### src/rtl/pipe_sel_mux_buf.sv
// N-source select mux (one code selects a constant) feeding a registered
// 2-entry valid/ready elastic buffer with synchronous flush and a sticky bad-select flag.
module pipe_sel_mux_buf #(
  parameter int          WIDTH     = 32,
  parameter int          NUM_SRC   = 4,
  parameter int          SEL_W     = $clog2(NUM_SRC + 1),
  parameter int unsigned CONST_VAL = 0
) (
  input  logic                     clk,
  input  logic                     rst_n,
  input  logic                     flush,
  input  logic                     in_valid,
  output logic                     in_ready,
  input  logic [SEL_W-1:0]         in_sel,
  input  logic [NUM_SRC*WIDTH-1:0] in_data,
  output logic                     out_valid,
  input  logic                     out_ready,
  output logic [WIDTH-1:0]         out_data,
  output logic [SEL_W-1:0]         out_sel,
  output logic                     err,
  input  logic                     err_clr
);

  typedef enum logic [1:0] {
    EMPTY = 2'd0,
    ONE   = 2'd1,
    FULL  = 2'd2
  } state_t;

  localparam logic [SEL_W-1:0] CONST_CODE = SEL_W'(NUM_SRC);

  function automatic logic [WIDTH-1:0] sel_src(input logic [SEL_W-1:0]         s,
                                               input logic [NUM_SRC*WIDTH-1:0] d);
    logic [WIDTH-1:0] r;
    r = '0;
    for (int k = 0; k < NUM_SRC; k++) begin
      if (s == SEL_W'(k)) r = d[k*WIDTH +: WIDTH];
    end
    if (s == CONST_CODE) r = WIDTH'(CONST_VAL);
    return r;
  endfunction

  state_t             state_q, state_d;
  logic [WIDTH-1:0]   sel_data_p0;
  logic               bad_sel_p0;
  logic [WIDTH-1:0]   main_data_p1, skid_data_p1;
  logic [SEL_W-1:0]   main_sel_p1, skid_sel_p1;
  logic               err_q;
  logic               accept, deliver;
  logic               load_main, load_skid, move_skid;

  // Stage p0: combinational source select
  assign sel_data_p0 = sel_src(in_sel, in_data);
  assign bad_sel_p0  = (in_sel > CONST_CODE);

  // Handshake flags come straight from the state register, so in_ready never sees out_ready
  assign in_ready  = (state_q != FULL);
  assign out_valid = (state_q != EMPTY);
  assign accept    = in_valid & in_ready & ~flush;
  assign deliver   = out_valid & out_ready;

  always_comb begin
    state_d   = state_q;
    load_main = 1'b0;
    load_skid = 1'b0;
    move_skid = 1'b0;
    case (state_q)
      EMPTY: begin
        if (accept) begin
          state_d   = ONE;
          load_main = 1'b1;
        end
      end
      ONE: begin
        if (accept && deliver) begin
          load_main = 1'b1;
        end else if (accept) begin
          state_d   = FULL;
          load_skid = 1'b1;
        end else if (deliver) begin
          state_d = EMPTY;
        end
      end
      FULL: begin
        if (deliver) begin
          state_d   = ONE;
          move_skid = 1'b1;
        end
      end
      default: state_d = EMPTY;
    endcase
    // Flush drops everything buffered plus any beat offered this cycle
    if (flush) begin
      state_d   = EMPTY;
      load_main = 1'b0;
      load_skid = 1'b0;
      move_skid = 1'b0;
    end
  end

  always_ff @(posedge clk or negedge rst_n) begin
    if (!rst_n) state_q <= EMPTY;
    else        state_q <= state_d;
  end

  // Stage p1: main (output) and skid registers
  always_ff @(posedge clk or negedge rst_n) begin
    if (!rst_n) begin
      main_data_p1 <= '0;
      main_sel_p1  <= '0;
      skid_data_p1 <= '0;
      skid_sel_p1  <= '0;
    end else begin
      if (load_main) begin
        main_data_p1 <= sel_data_p0;
        main_sel_p1  <= in_sel;
      end else if (move_skid) begin
        main_data_p1 <= skid_data_p1;
        main_sel_p1  <= skid_sel_p1;
      end
      if (load_skid) begin
        skid_data_p1 <= sel_data_p0;
        skid_sel_p1  <= in_sel;
      end
    end
  end

  always_ff @(posedge clk or negedge rst_n) begin
    if (!rst_n)                    err_q <= 1'b0;
    else if (accept && bad_sel_p0) err_q <= 1'b1;
    else if (err_clr)              err_q <= 1'b0;
  end

  assign out_data = main_data_p1;
  assign out_sel  = main_sel_p1;
  assign err      = err_q;

endmodule

### config.mk
export PLATFORM = ihp-sg13g2
export DESIGN_NAME = pipe_sel_mux_buf
export DESIGN_NICKNAME = d
export VERILOG_FILES = /design/src/rtl/pipe_sel_mux_buf.sv
export SDC_FILE = /design/constraint.sdc
export NUM_CORES = 1
export LEC_CHECK = 0
export BUFFER_PORTS_ARGS = -buffer_cell sg13g2_buf_1
export CELL_PAD_IN_SITES_DETAIL_PLACEMENT = 0
export CELL_PAD_IN_SITES_GLOBAL_PLACEMENT = 1
export CORE_UTILIZATION = 41
export CTS_CLUSTER_SIZE = 8
export DETAILED_ROUTE_END_ITERATION = 12
export GPL_ROUTABILITY_DRIVEN = 0
export PLACE_DENSITY = 0.78
export SYNTH_ARGS = -nofsm -noshare
export SYNTH_HDL_FRONTEND = slang
export SYNTH_SLANG_ARGS = --single-unit
### constraint.sdc
create_clock -name clk -period 1.3 [get_ports clk]
set_input_delay 0.13 -clock clk [delete_from_list [all_inputs] [get_ports clk]]
set_output_delay 0.13 -clock clk [all_outputs]
set_load 0.1 [all_outputs]
==> metrics.md, run 1 <==
| Metric | Value |
|---|---|
| Outcome | `finished, violations left` |
| Violated checks | `fanout limit` |
| Worst hold path depth | `2` |
| H-tree depth | `4` |
| Sink Count | `73` |
| Hold crit path type | `in2reg` |
| Area contributors post-synth | `dfrbpq_1 (44%), mux2_1 (23%), nor2_1 (5.7%), a21oi_2 (5.4%), a21o_1 (5.0%)` |
| Maximum root-to-sink buffer count | `2` |
| Clock Latency Late Sink | `0.29 ns` |
| Max-cap violation count | `0` |
| GRT Resource Usage Total | `0.0809` |
| Syn Area/Cell | `20.2 um2` |
| Yosys reg bits | `73` |
| Post-detail-place hpwl | `15200 um` |
| Crit path arrival time | `1.06 ns` |
| IO buf count | `174` |
| CP Class | `reg2out` |
| Post-Place Cells | `606` |
| Initial Util | `0.425` |
| Number of well taps | `0` |
| Fin crit period | `1.19 ns` |
| Share of cells above drive strength 1 | `0.136` |
| Synthesized net count | `537` |
| Synth cell count leaders | `mux2_1 (103), dfrbpq_1 (73), nor2_1 (64), a21o_1 (32), a22oi_1 (32)` |
| Die area | `0.0308 mm2` |
| Core Footprint | `0.0190 mm2` |
| Vias per std cell | `5.84` |
| DR DRC count | `0` |
| Share of the synthesized area in the top cell type | `0.443` |
| CTS tree | `done` |
| Post-route ant nets | `0` |
| Worst-path maximum fanout | `7` |
| Post-synthesis instance total | `400` |
| Dominant cell type by area after synthesis | `dfrbpq_1` |
| Largest net degree at the start of global routing | `17` |
| Inserted Diodes | `0` |
| Routed wire length | `18300 um` |
| Vias in the first global route | `4107` |
| Setup repair after global routing missed its margin | `no` |
| Lkg Pwr | `629 nW` |
| Rows | `36` |
| Worst Setup SP | `state_q[1]$_DFFE_PN0P_` |
| DIE WIDTH | `175 um` |
| CTS clk-pin slew, worst paths | `0.03 ns` |
| DRT iter0 DRCs | `130` |
| Yosys warnings | `1` |
| Max-fanout violation count | `1` |
| Worst VDD drop | `0.00619 V` |
| Fillers | `1036` |
| Initial antenna violation count | `0` |
| Root Driver | `buf_8` |
| Chip height | `175 um` |
| CP required | `1.17 ns` |
| Clock skew | `0.00570 ns` |
| Fin cells | `631` |
| Max Slew Vio Count | `0` |
| CTS Buf Count | `17` |
| Min-Delay Startpoint | `out_ready` |
| First-pass GRT wire length | `28200 um` |
| Fmax | `0.841 GHz` |
| Crit path capture type | `output pin` |
| FF-to-FF Start | `state_q[1]$_DFFE_PN0P_` |
| R2R Path End | `out_data[16]$_DFFE_PN0P_` |
| Ys flop type | `dfrbpq_1` |
| Crit share post-route | `0.915` |
| Final net count | `763` |
| Most numerous cell in the Yosys netlist | `mux2_1` |
| Cell area after synthesis | `0.00808 mm2` |
| Pwr dens | `789 mW/mm2` |
| Final setup fails | `0` |
| Max-slew headroom | `0.814` |
| Number of top-level design ports | `175` |
| Startpoint Class | `register` |
| Via Count | `3684` |
| TNS Setup | `0 ns` |
| Setup crit end | `in_ready` |
| Gr ovfl total | `0` |
| DR WL/cell | `29.0 um` |
| Hold Fails Final Rpt | `0` |
| Seq/Total Area, Yosys | `0.443` |
| First-pass DRT Iterations | `4` |
| Area Overhead vs Synth | `26.0%` |
| Worst R2R Setup Slack | `0.13 ns` |
| Reg2Reg Depth | `6` |
| Post-synth cell types | `26` |
| Tightest Pin Transition | `0.466 ns` |
-- critical path, stage by stage (launching register included) --
cell and delay [ns]:
dfrbpq_1 0.25, nor2b_2 0.16, inv_1 0.06, buf_1 0.29
-- worst min-delay path by stage --
| stage | slack, ns | to |
|---|---|---|
| CTS | 0.01 | state_q[0]$_DFFE_PN0P_ |
| global route | 0.01 | state_q[0]$_DFFE_PN0P_ |
| detailed placement | 0.29 | err$_DFFE_PN0P_ |
| floorplan | 0.18 | state_q[0]$_DFFE_PN0P_ |
| finish | 0.03 | state_q[1]$_DFFE_PN0P_ |
| global placement | 0.28 | err$_DFFE_PN0P_ |
-- sequential cells by signal, indices dropped and copies added, names as in the netlist --
register      cells
out_data         32
skid_sel_p1       3
err               1
out_sel           3
skid_data_p1     32
state_q           2
-- logic make-up after synthesis --
logic type / after synthesis / synth area share
muxes: 105 / 0.236
AOI/OAI and AO/OA: 101 / 0.155
DFF: 73 / 0.443
and+or+nand+nor: 82 / 0.0817
buffers and inverters: 39 / 0.0844
-- per-stage QoR --
step           hold WS, ns  power [mW]  utilization  cell area (um2)  worst slack [ns]
3_5_place_dp         0.287        5.46        0.493             9360            0.0803
6_report            0.0342        8.04        0.536            10200             0.111
5_1_grt             0.0139        8.32        0.536            10200            0.0154
3_3_place_gp         0.282        5.42        0.493             9360            0.0921
2_1_floorplan        0.183        5.05            -             8080             0.267
4_1_cts             0.0138        8.10        0.535            10200            0.0710
-- repair_timing --
action	CTS	global route
resized for setup	0	3
endpoints found under the hold margin	1	0
endpoints found under the setup margin	0	23
hold buffers	1	0
setup buffers	0	0
-- power by group --
part	internal, mW	switching [mW]
combinational	0.551	1.04
sequential	3.67	0.163
clock	1.85	0.755
total	6.08	1.96
-- per-layer routing --
| layer | GRT usage | vias to the layer above | routed length, um | part of all wire |
|---|---|---|---|---|
| Metal4 | 0 | 0 | 96 | 0.0052 |
| Metal2 | 0.193 | 1702 | 9540 | 0.52 |
| Metal3 | 0.137 | 30 | 8670 | 0.47 |
| Metal5 | 0 | - | 0 | 0 |
| Metal1 | - | 1952 | - | - |
-- placed cells by master (no fill, tap or decap) --
master	synthesis	final
nand4_1	1	1
nor2b_2	1	1
buf_4	5	9
a21oi_2	30	30
a21o_1	32	32
buf_16	6	16
buf_2	14	16
mux2_1	103	103
dfrbpq_1	73	73
nor2_2	2	2
nor2b_1	4	4
buf_1	4	210
nor2_1	64	64
or2_1	3	3
nor4_2	1	1
inv_1	3	10
mux2_2	2	2
o21ai_1	2	2
a22oi_1	32	32
dlygate4sd3_1	0	1
nand2b_2	1	1
nand2b_1	1	1
buf_8	7	8
nor3_1	1	1
a21oi_1	5	5
nand3b_1	2	2
nand2_1	1	1
-- final cells by class --
cell class	count	area [um2]	share of cell area
flip-flops and latches	73	3580	0.351
repair buffers	243	1980	0.195
inverters	3	16.3	0.00160
multi-input cells	288	3820	0.375
clock inverters	7	38.1	0.00374
clock buffers	17	749	0.0736
(Power assumes the default switching activity.)
==> run 2, diff against run 1 <==
==> constraint.sdc (replaced) <==
create_clock -name clk -period 1.1 [get_ports clk]
set_input_delay 0.11 -clock clk [delete_from_list [all_inputs] [get_ports clk]]
set_output_delay 0.11 -clock clk [all_outputs]
set_load 0.1 [all_outputs]
==> run 2 against run 1 <==
- the run still ends with fanout limit unresolved
- critical path depth rose by 2
- global-route usage rose by 0.11 points
- cell area rose by 5.1%
- first-iteration DRC count rose by 3.1%
- sequential share of layout area fell by 1.7 points
- clock-buffer cell count did not move
- routed wire length rose by 2.8%
- non-clock buffer count rose by 22
- utilization rose by 2.7 points
- critical path type is now reg2reg
- critical endpoint is now skid_sel_p1[0]$_DFFE_PN0P_
- largest power group unchanged
==> metrics.md, run 2 (synthesis gave the netlist of run 1 again) <==
| Metric | Value |
|---|---|
| Utilization after layout | `0.563 (+0.0274)` |
| Hold slack | `0.0349 ns (+0.000731 ns)` |
| DRT iter0 DRCs | `134 (+3.1%)` |
| Via Count | `3736 (+1.4%)` |
| Hold Fails Final Rpt | `0 (unchanged)` |
| Fin crit period | `1.09 ns` |
| CP required | `1.28 ns (+0.11 ns)` |
| CTS Buf Count | `17 (unchanged)` |
| Inserted Diodes | `0 (unchanged)` |
| Most common cell after layout, fill and taps aside | `buf_1` |
| Crit share post-route | `0.988` |
| Crit path buffers/inverters | `2 (unchanged)` |
| Vias per std cell | `5.72 (-2.0%)` |
| TNS Setup | `0 ns (unchanged)` |
| Core Footprint | `0.0190 mm2 (unchanged)` |
| Worst path top cell family by delay | `simple AND/OR/NAND/NOR gates` |
| Worst-path maximum fanout | `8 (+1)` |
| Violated checks | `fanout limit` |
| Vias in the first global route | `4159 (+1.3%)` |
| Tightest Pin Transition | `0.442 ns (-0.0238 ns)` |
| Worst VDD drop | `0.0257 V (+320%)` |
| Setup repair after global routing missed its margin | `yes` |
| FF-to-FF Start | `state_q[0]$_DFFE_PN0P_` |
| CTS clk-pin slew, worst paths | `0.03 ns (about the same)` |
| Pwr dens | `899 mW/mm2 (+14%)` |
| Rows | `36 (unchanged)` |
| Crit path arrival time | `1.26 ns (+0.20 ns)` |
| Post-route ant nets | `0 (unchanged)` |
| Startpoint Class | `register` |
| Footprint of the multi-input gates | `0.00382 mm2 (unchanged)` |
| CP Class | `reg2reg` |
| GRT Resource Usage Total | `0.0820 (+0.00112)` |
| CP Cell Sequence | `nand2b_2 -> nor4_2 -> buf_8 -> buf_2 -> mux2_1` |
| Chip height | `175 um (unchanged)` |
| Worst Setup SP | `state_q[0]$_DFFE_PN0P_` |
| Fillers | `1008 (-2.7%)` |
| Most frequent cells in the layout | `buf_1 (193), mux2_1 (103), dfrbpq_1 (71), nor2_1 (64), buf_2 (36)` |
| Fin cells | `653 (+3.5%)` |
| H-tree depth | `4 (unchanged)` |
| Final net count | `785 (+2.9%)` |
| DR WL/cell | `28.8 um (-0.63%)` |
| Reg2Reg Depth | `5 (-1)` |
| Post-Place Cells | `620 (+2.3%)` |
| CP max stage cell | `nor4_2` |
| IO buf count | `174 (unchanged)` |
| Root Driver | `buf_8` |
| Share of cells above drive strength 1 | `0.191 (+0.0551)` |
| First-pass GRT wire length | `28700 um (+1.8%)` |
| Largest net degree at the start of global routing | `17 (unchanged)` |
| Area Overhead vs Synth | `32.5%` |
| Outcome | `finished, violations left` |
| Fmax | `0.920 GHz` |
| Post-detail-place hpwl | `15300 um (+0.80%)` |
| First-pass DRT Iterations | `4 (unchanged)` |
| Clock Latency Late Sink | `0.30 ns (about the same)` |
| Design Power | `9.62 mW (+20%)` |
| Lkg Pwr | `607 nW (-3.5%)` |
| Clock skew | `0.0145 ns (+0.00883 ns)` |
| Max-slew headroom | `0.824 (+0.00951)` |
| Max Slew Vio Count | `0 (unchanged)` |
| Worst R2R Setup Slack | `0.01 ns (-0.12 ns)` |
| Routed wire length | `18800 um (+2.8%)` |
| Die area | `0.0308 mm2 (unchanged)` |
| Storage element area | `0.00358 mm2 (+0.10%)` |
| Initial Util | `0.425 (unchanged)` |
| Hold crit path type | `in2reg` |
| Number of top-level design ports | `175 (unchanged)` |
| Max-cap violation count | `0 (unchanged)` |
| Maximum root-to-sink buffer count | `2 (unchanged)` |
| Gr ovfl total | `0 (unchanged)` |
| Critical Path Stages | `5 (+2)` |
| DIE WIDTH | `175 um (unchanged)` |
| Max-fanout violation count | `1 (unchanged)` |
| DR DRC count | `0 (unchanged)` |
| Crit path capture type | `register` |
| Final setup fails | `0 (unchanged)` |
| CTS tree | `done` |
| Max incr delay on CP | `0.22 ns (-0.07 ns)` |
| Sink Count | `73 (unchanged)` |
| Number of well taps | `0 (unchanged)` |
| Worst hold path depth | `2 (unchanged)` |
| Initial antenna violation count | `0 (unchanged)` |
| R2R Path End | `skid_sel_p1[0]$_DFFE_PN0P_` |
| Setup crit end | `skid_sel_p1[0]$_DFFE_PN0P_` |
[run 2: per-stage QoR]
stage | instance area, um2 | setup slack, ns
final | 10700 | 0.0132
after global routing | 10700 | -0.0625
after CTS | 10500 | -0.000204
after detailed placement | 9670 | -0.0645
after global placement | 9670 | -0.0464
after floorplan | 8080 | 0.0666
[run 2: how the worst min path moves through the flow]
stage	to	from	slack (ns)
CTS	state_q[1]$_DFFE_PN0P_	flush	0.003
detailed placement	err$_DFFE_PN0P_	err_clr	0.26
global route	state_q[1]$_DFFE_PN0P_	flush	0.02
global placement	err$_DFFE_PN0P_	err_clr	0.26
finish	state_q[1]$_DFFE_PN0P_	flush	0.03
floorplan	state_q[0]$_DFFE_PN0P_	flush	0.16
[run 2: power breakdown]
part | internal [mW] | total [mW] | switching (mW)
clock | 2.19 | 3.12 | 0.927
sequential | 4.34 | 4.54 | 0.192
combinational | 0.719 | 1.97 | 1.25
[run 2: area by class of cell]
type / instances / share of cell area
multi-input cells: 288 / 0.357
flip-flops and latches: 73 / 0.334
repair buffers: 265 / 0.233
clock buffers: 17 / 0.0700
clock inverters: 7 / 0.00356
inverters: 3 / 0.00153
[run 2: repair_timing]
action | CTS | global route
gates resized for setup | 2 | 25
hold buffers | 3 | 0
hold endpoints to repair | 3 | 0
endpoints found under the setup margin | 11 | 63
pin swaps | 0 | 1
setup buffers | 0 | 6
[run 2: per-layer routing]
layer,routed length (um),GRT usage
Metal2,9980,0.199
Metal4,52,0
Metal5,0,0
Metal3,8790,0.136
==> run 3, diff against run 2 <==
--- a/config.mk
+++ b/config.mk
@@ -12,7 +12,10 @@
 export CTS_CLUSTER_SIZE = 8
 export DETAILED_ROUTE_END_ITERATION = 12
 export GPL_ROUTABILITY_DRIVEN = 0
+export MAX_ROUTING_LAYER = Metal4
 export PLACE_DENSITY = 0.78
+export SETUP_SLACK_MARGIN = 0.05
 export SYNTH_ARGS = -nofsm -noshare
 export SYNTH_HDL_FRONTEND = slang
 export SYNTH_SLANG_ARGS = --single-unit
+export TNS_END_PERCENT = 10
==> run 3 against run 2 <==
- global-route usage increased by 3.2 points
- clock skew fell by 0.0025 ns
- combinational power about the same
- non-clock buffer count increased by 4
- first-iteration DRC count rose by 9.0%
- sequential share of layout area down 0.39 points
- the run still ends with fanout limit unresolved
- largest power group unchanged
- cell area increased by 1.2%
- utilization up 0.67 points
- clock-buffer cell count unchanged
- sequential power about the same
==> metrics.md, run 3 (synthesis gave the netlist of run 1 again) <==
| Metric | Value |
|---|---|
| Max Slew Vio Count | `0 (unchanged)` |
| Max-slew headroom | `0.822 (-0.00127)` |
| Core Footprint | `0.0190 mm2 (unchanged)` |
| Maximum root-to-sink buffer count | `2 (unchanged)` |
| Final setup fails | `0 (unchanged)` |
| Tightest Pin Transition | `0.446 ns (+0.00318 ns)` |
| Hold crit path type | `in2reg` |
| Worst-path maximum fanout | `8 (unchanged)` |
| First-pass DRT Iterations | `4 (unchanged)` |
| Post-route ant nets | `0 (unchanged)` |
| Sink Count | `73 (unchanged)` |
| CP required | `1.27 ns (about the same)` |
| Most common cell after layout, fill and taps aside | `buf_1` |
| Final net count | `789 (+0.51%)` |
| Inserted Diodes | `0 (unchanged)` |
| Area Overhead vs Synth | `34.0%` |
| Clock Latency Late Sink | `0.29 ns (about the same)` |
| Max-cap violation count | `0 (unchanged)` |
| FF-to-FF Start | `state_q[0]$_DFFE_PN0P_` |
| Number of top-level design ports | `175 (unchanged)` |
| DIE WIDTH | `175 um (unchanged)` |
| Gr ovfl total | `0 (unchanged)` |
| Post-detail-place hpwl | `15300 um (unchanged)` |
| Violated checks | `fanout limit` |
| Vias per std cell | `5.71 (-0.13%)` |
| Metal3 wire len | `8800 um (about the same)` |
| CP Class | `reg2reg` |
| IO buf count | `174 (unchanged)` |
| Worst slack at placement | `-0.0645 ns (unchanged)` |
| Metal2 WL | `10000 um (+0.47%)` |
| CP max stage cell | `dfrbpq_2` |
| Worst setup margin | `0.0194 ns (+0.00617 ns)` |
| CTS clk-pin slew, worst paths | `0.03 ns (about the same)` |
| Number of well taps | `0 (unchanged)` |
| Die area | `0.0308 mm2 (unchanged)` |
| Design Power | `9.63 mW (+0.11%)` |
| DRT iter0 DRCs | `146 (+9.0%)` |
| Outcome | `finished, violations left` |
| Fin crit period | `1.08 ns (-0.00617 ns)` |
| Most frequent cells in the layout | `buf_1 (195), mux2_1 (103), dfrbpq_1 (71), nor2_1 (62)` |
| Chip height | `175 um (unchanged)` |
| Hold Fails Final Rpt | `0 (unchanged)` |
| H-tree depth | `4 (unchanged)` |
| Crit path capture type | `register` |
| Pwr dens | `889 mW/mm2 (-1.1%)` |
| First-pass GRT wire length | `28800 um (+0.28%)` |
| Max-fanout violation count | `1 (unchanged)` |
| Initial Util | `0.425 (unchanged)` |
| GRT Resource Usage Total | `0.114 (+0.0322)` |
| Routed wire length | `19000 um (+0.70%)` |
| Utilization after layout | `0.570 (+0.00668)` |
| Startpoint Class | `register` |
| Clock skew | `0.0120 ns (-0.00252 ns)` |
| Largest net degree at the start of global routing | `17 (unchanged)` |
| CP Cell Sequence | `nand2b_2 -> nor4_2 -> buf_8 -> buf_4 -> mux2_1` |
| Routed Metal4 length | `131 um (+150%)` |
| DR WL/cell | `28.9 um (about the same)` |
| Worst VDD drop | `0.0256 V (-0.51%)` |
| Share of cells above drive strength 1 | `0.195 (+0.00340)` |
| Crit path arrival time | `1.26 ns (about the same)` |
| Lkg Pwr | `603 nW (-0.59%)` |
| CTS Buf Count | `17 (unchanged)` |
| Crit share post-route | `0.982 (-0.00561)` |
| Setup repair after global routing missed its margin | `yes` |
| Min-Delay Startpoint | `flush` |
| Max incr delay on CP | `0.22 ns (about the same)` |
| Rows | `36 (unchanged)` |
| Worst Setup SP | `state_q[0]$_DFFE_PN0P_` |
| Initial antenna violation count | `0 (unchanged)` |
| Vias in the first global route | `4202 (+1.0%)` |
| CTS tree | `done` |
| Root Driver | `buf_8` |
| Fmax | `0.925 GHz (+0.57%)` |
| Via Count | `3754 (+0.48%)` |
| DR DRC count | `0 (unchanged)` |
-- run 3: report_power, final --
group | internal (mW) | switching, mW
clock network | 2.19 | 0.925
registers | 4.34 | 0.193
logic | 0.728 | 1.25
-- run 3: metal layers --
metal | track usage | share of wire | vias to the layer above
Metal1 | - | - | 2001
Metal4 | 0 | 0.0069 | 0
Metal3 | 0.135 | 0.46 | 25
Metal2 | 0.201 | 0.53 | 1728
Metal5 | - | 0 | -
-- run 3: timing repair --
item	CTS	global route
pin swaps	1	11
resized for setup	9	28
setup buffers	0	9
setup endpoints to repair	52	67
hold endpoints to repair	3	1
hold buffers	3	1
-- run 3: worst max-delay path: cells and delay by family, from the launching register on --
family / cells / cell delay [ns]
simple gates: 2 / 0.30
buf+inv: 2 / 0.29
mux: 1 / 0.16
flops: 1 / 0.22
-- run 3: final cells by class --
cell class                      instances  area (um2)
Clock inverter                          7        38.1
Inverter                                3        16.3
Clock buffer                           17         749
Sequential cell                        73        3580
Timing Repair Buffer                  269        2620
Multi-Input combinational cell        288        3830
Fill cell                             997        8180
-- run 3: path summary, 6_finish.rpt --
| check | end | slack [ns] | cells after the start |
|---|---|---|---|
| setup / recovery | skid_sel_p1[0]$_DFFE_PN0P_ | 0.02 | 5 |
| hold / removal | err$_DFFE_PN0P_ | 0.11 | 4 |
| setup reg to reg | skid_sel_p1[0]$_DFFE_PN0P_ | 0.02 | 5 |
| hold reg to reg | err$_DFFE_PN0P_ | 0.29 | 2 |
| max in group asynchronous | skid_data_p1[20]$_DFFE_PN0P_ | 0.59 | 3 |
| min in group asynchronous | out_data[10]$_DFFE_PN0P_ | 0.19 | 1 |
-- run 3: per-stage QoR --
| step | std cells | hold slack (ns) | TNS, ns | cell area (um2) |
|---|---|---|---|---|
| finish | 657 | 0.109 | 0 | 10800 |
| global route | 657 | 0.114 | -1.35 | 10800 |
| CTS | 647 | 0.00338 | 0 | 10500 |
| detailed placement | 620 | 0.263 | -0.530 | 9670 |
| global placement | 620 | 0.260 | -0.246 | 9670 |
| floorplan | 400 | 0.163 | 0 | 8080 |
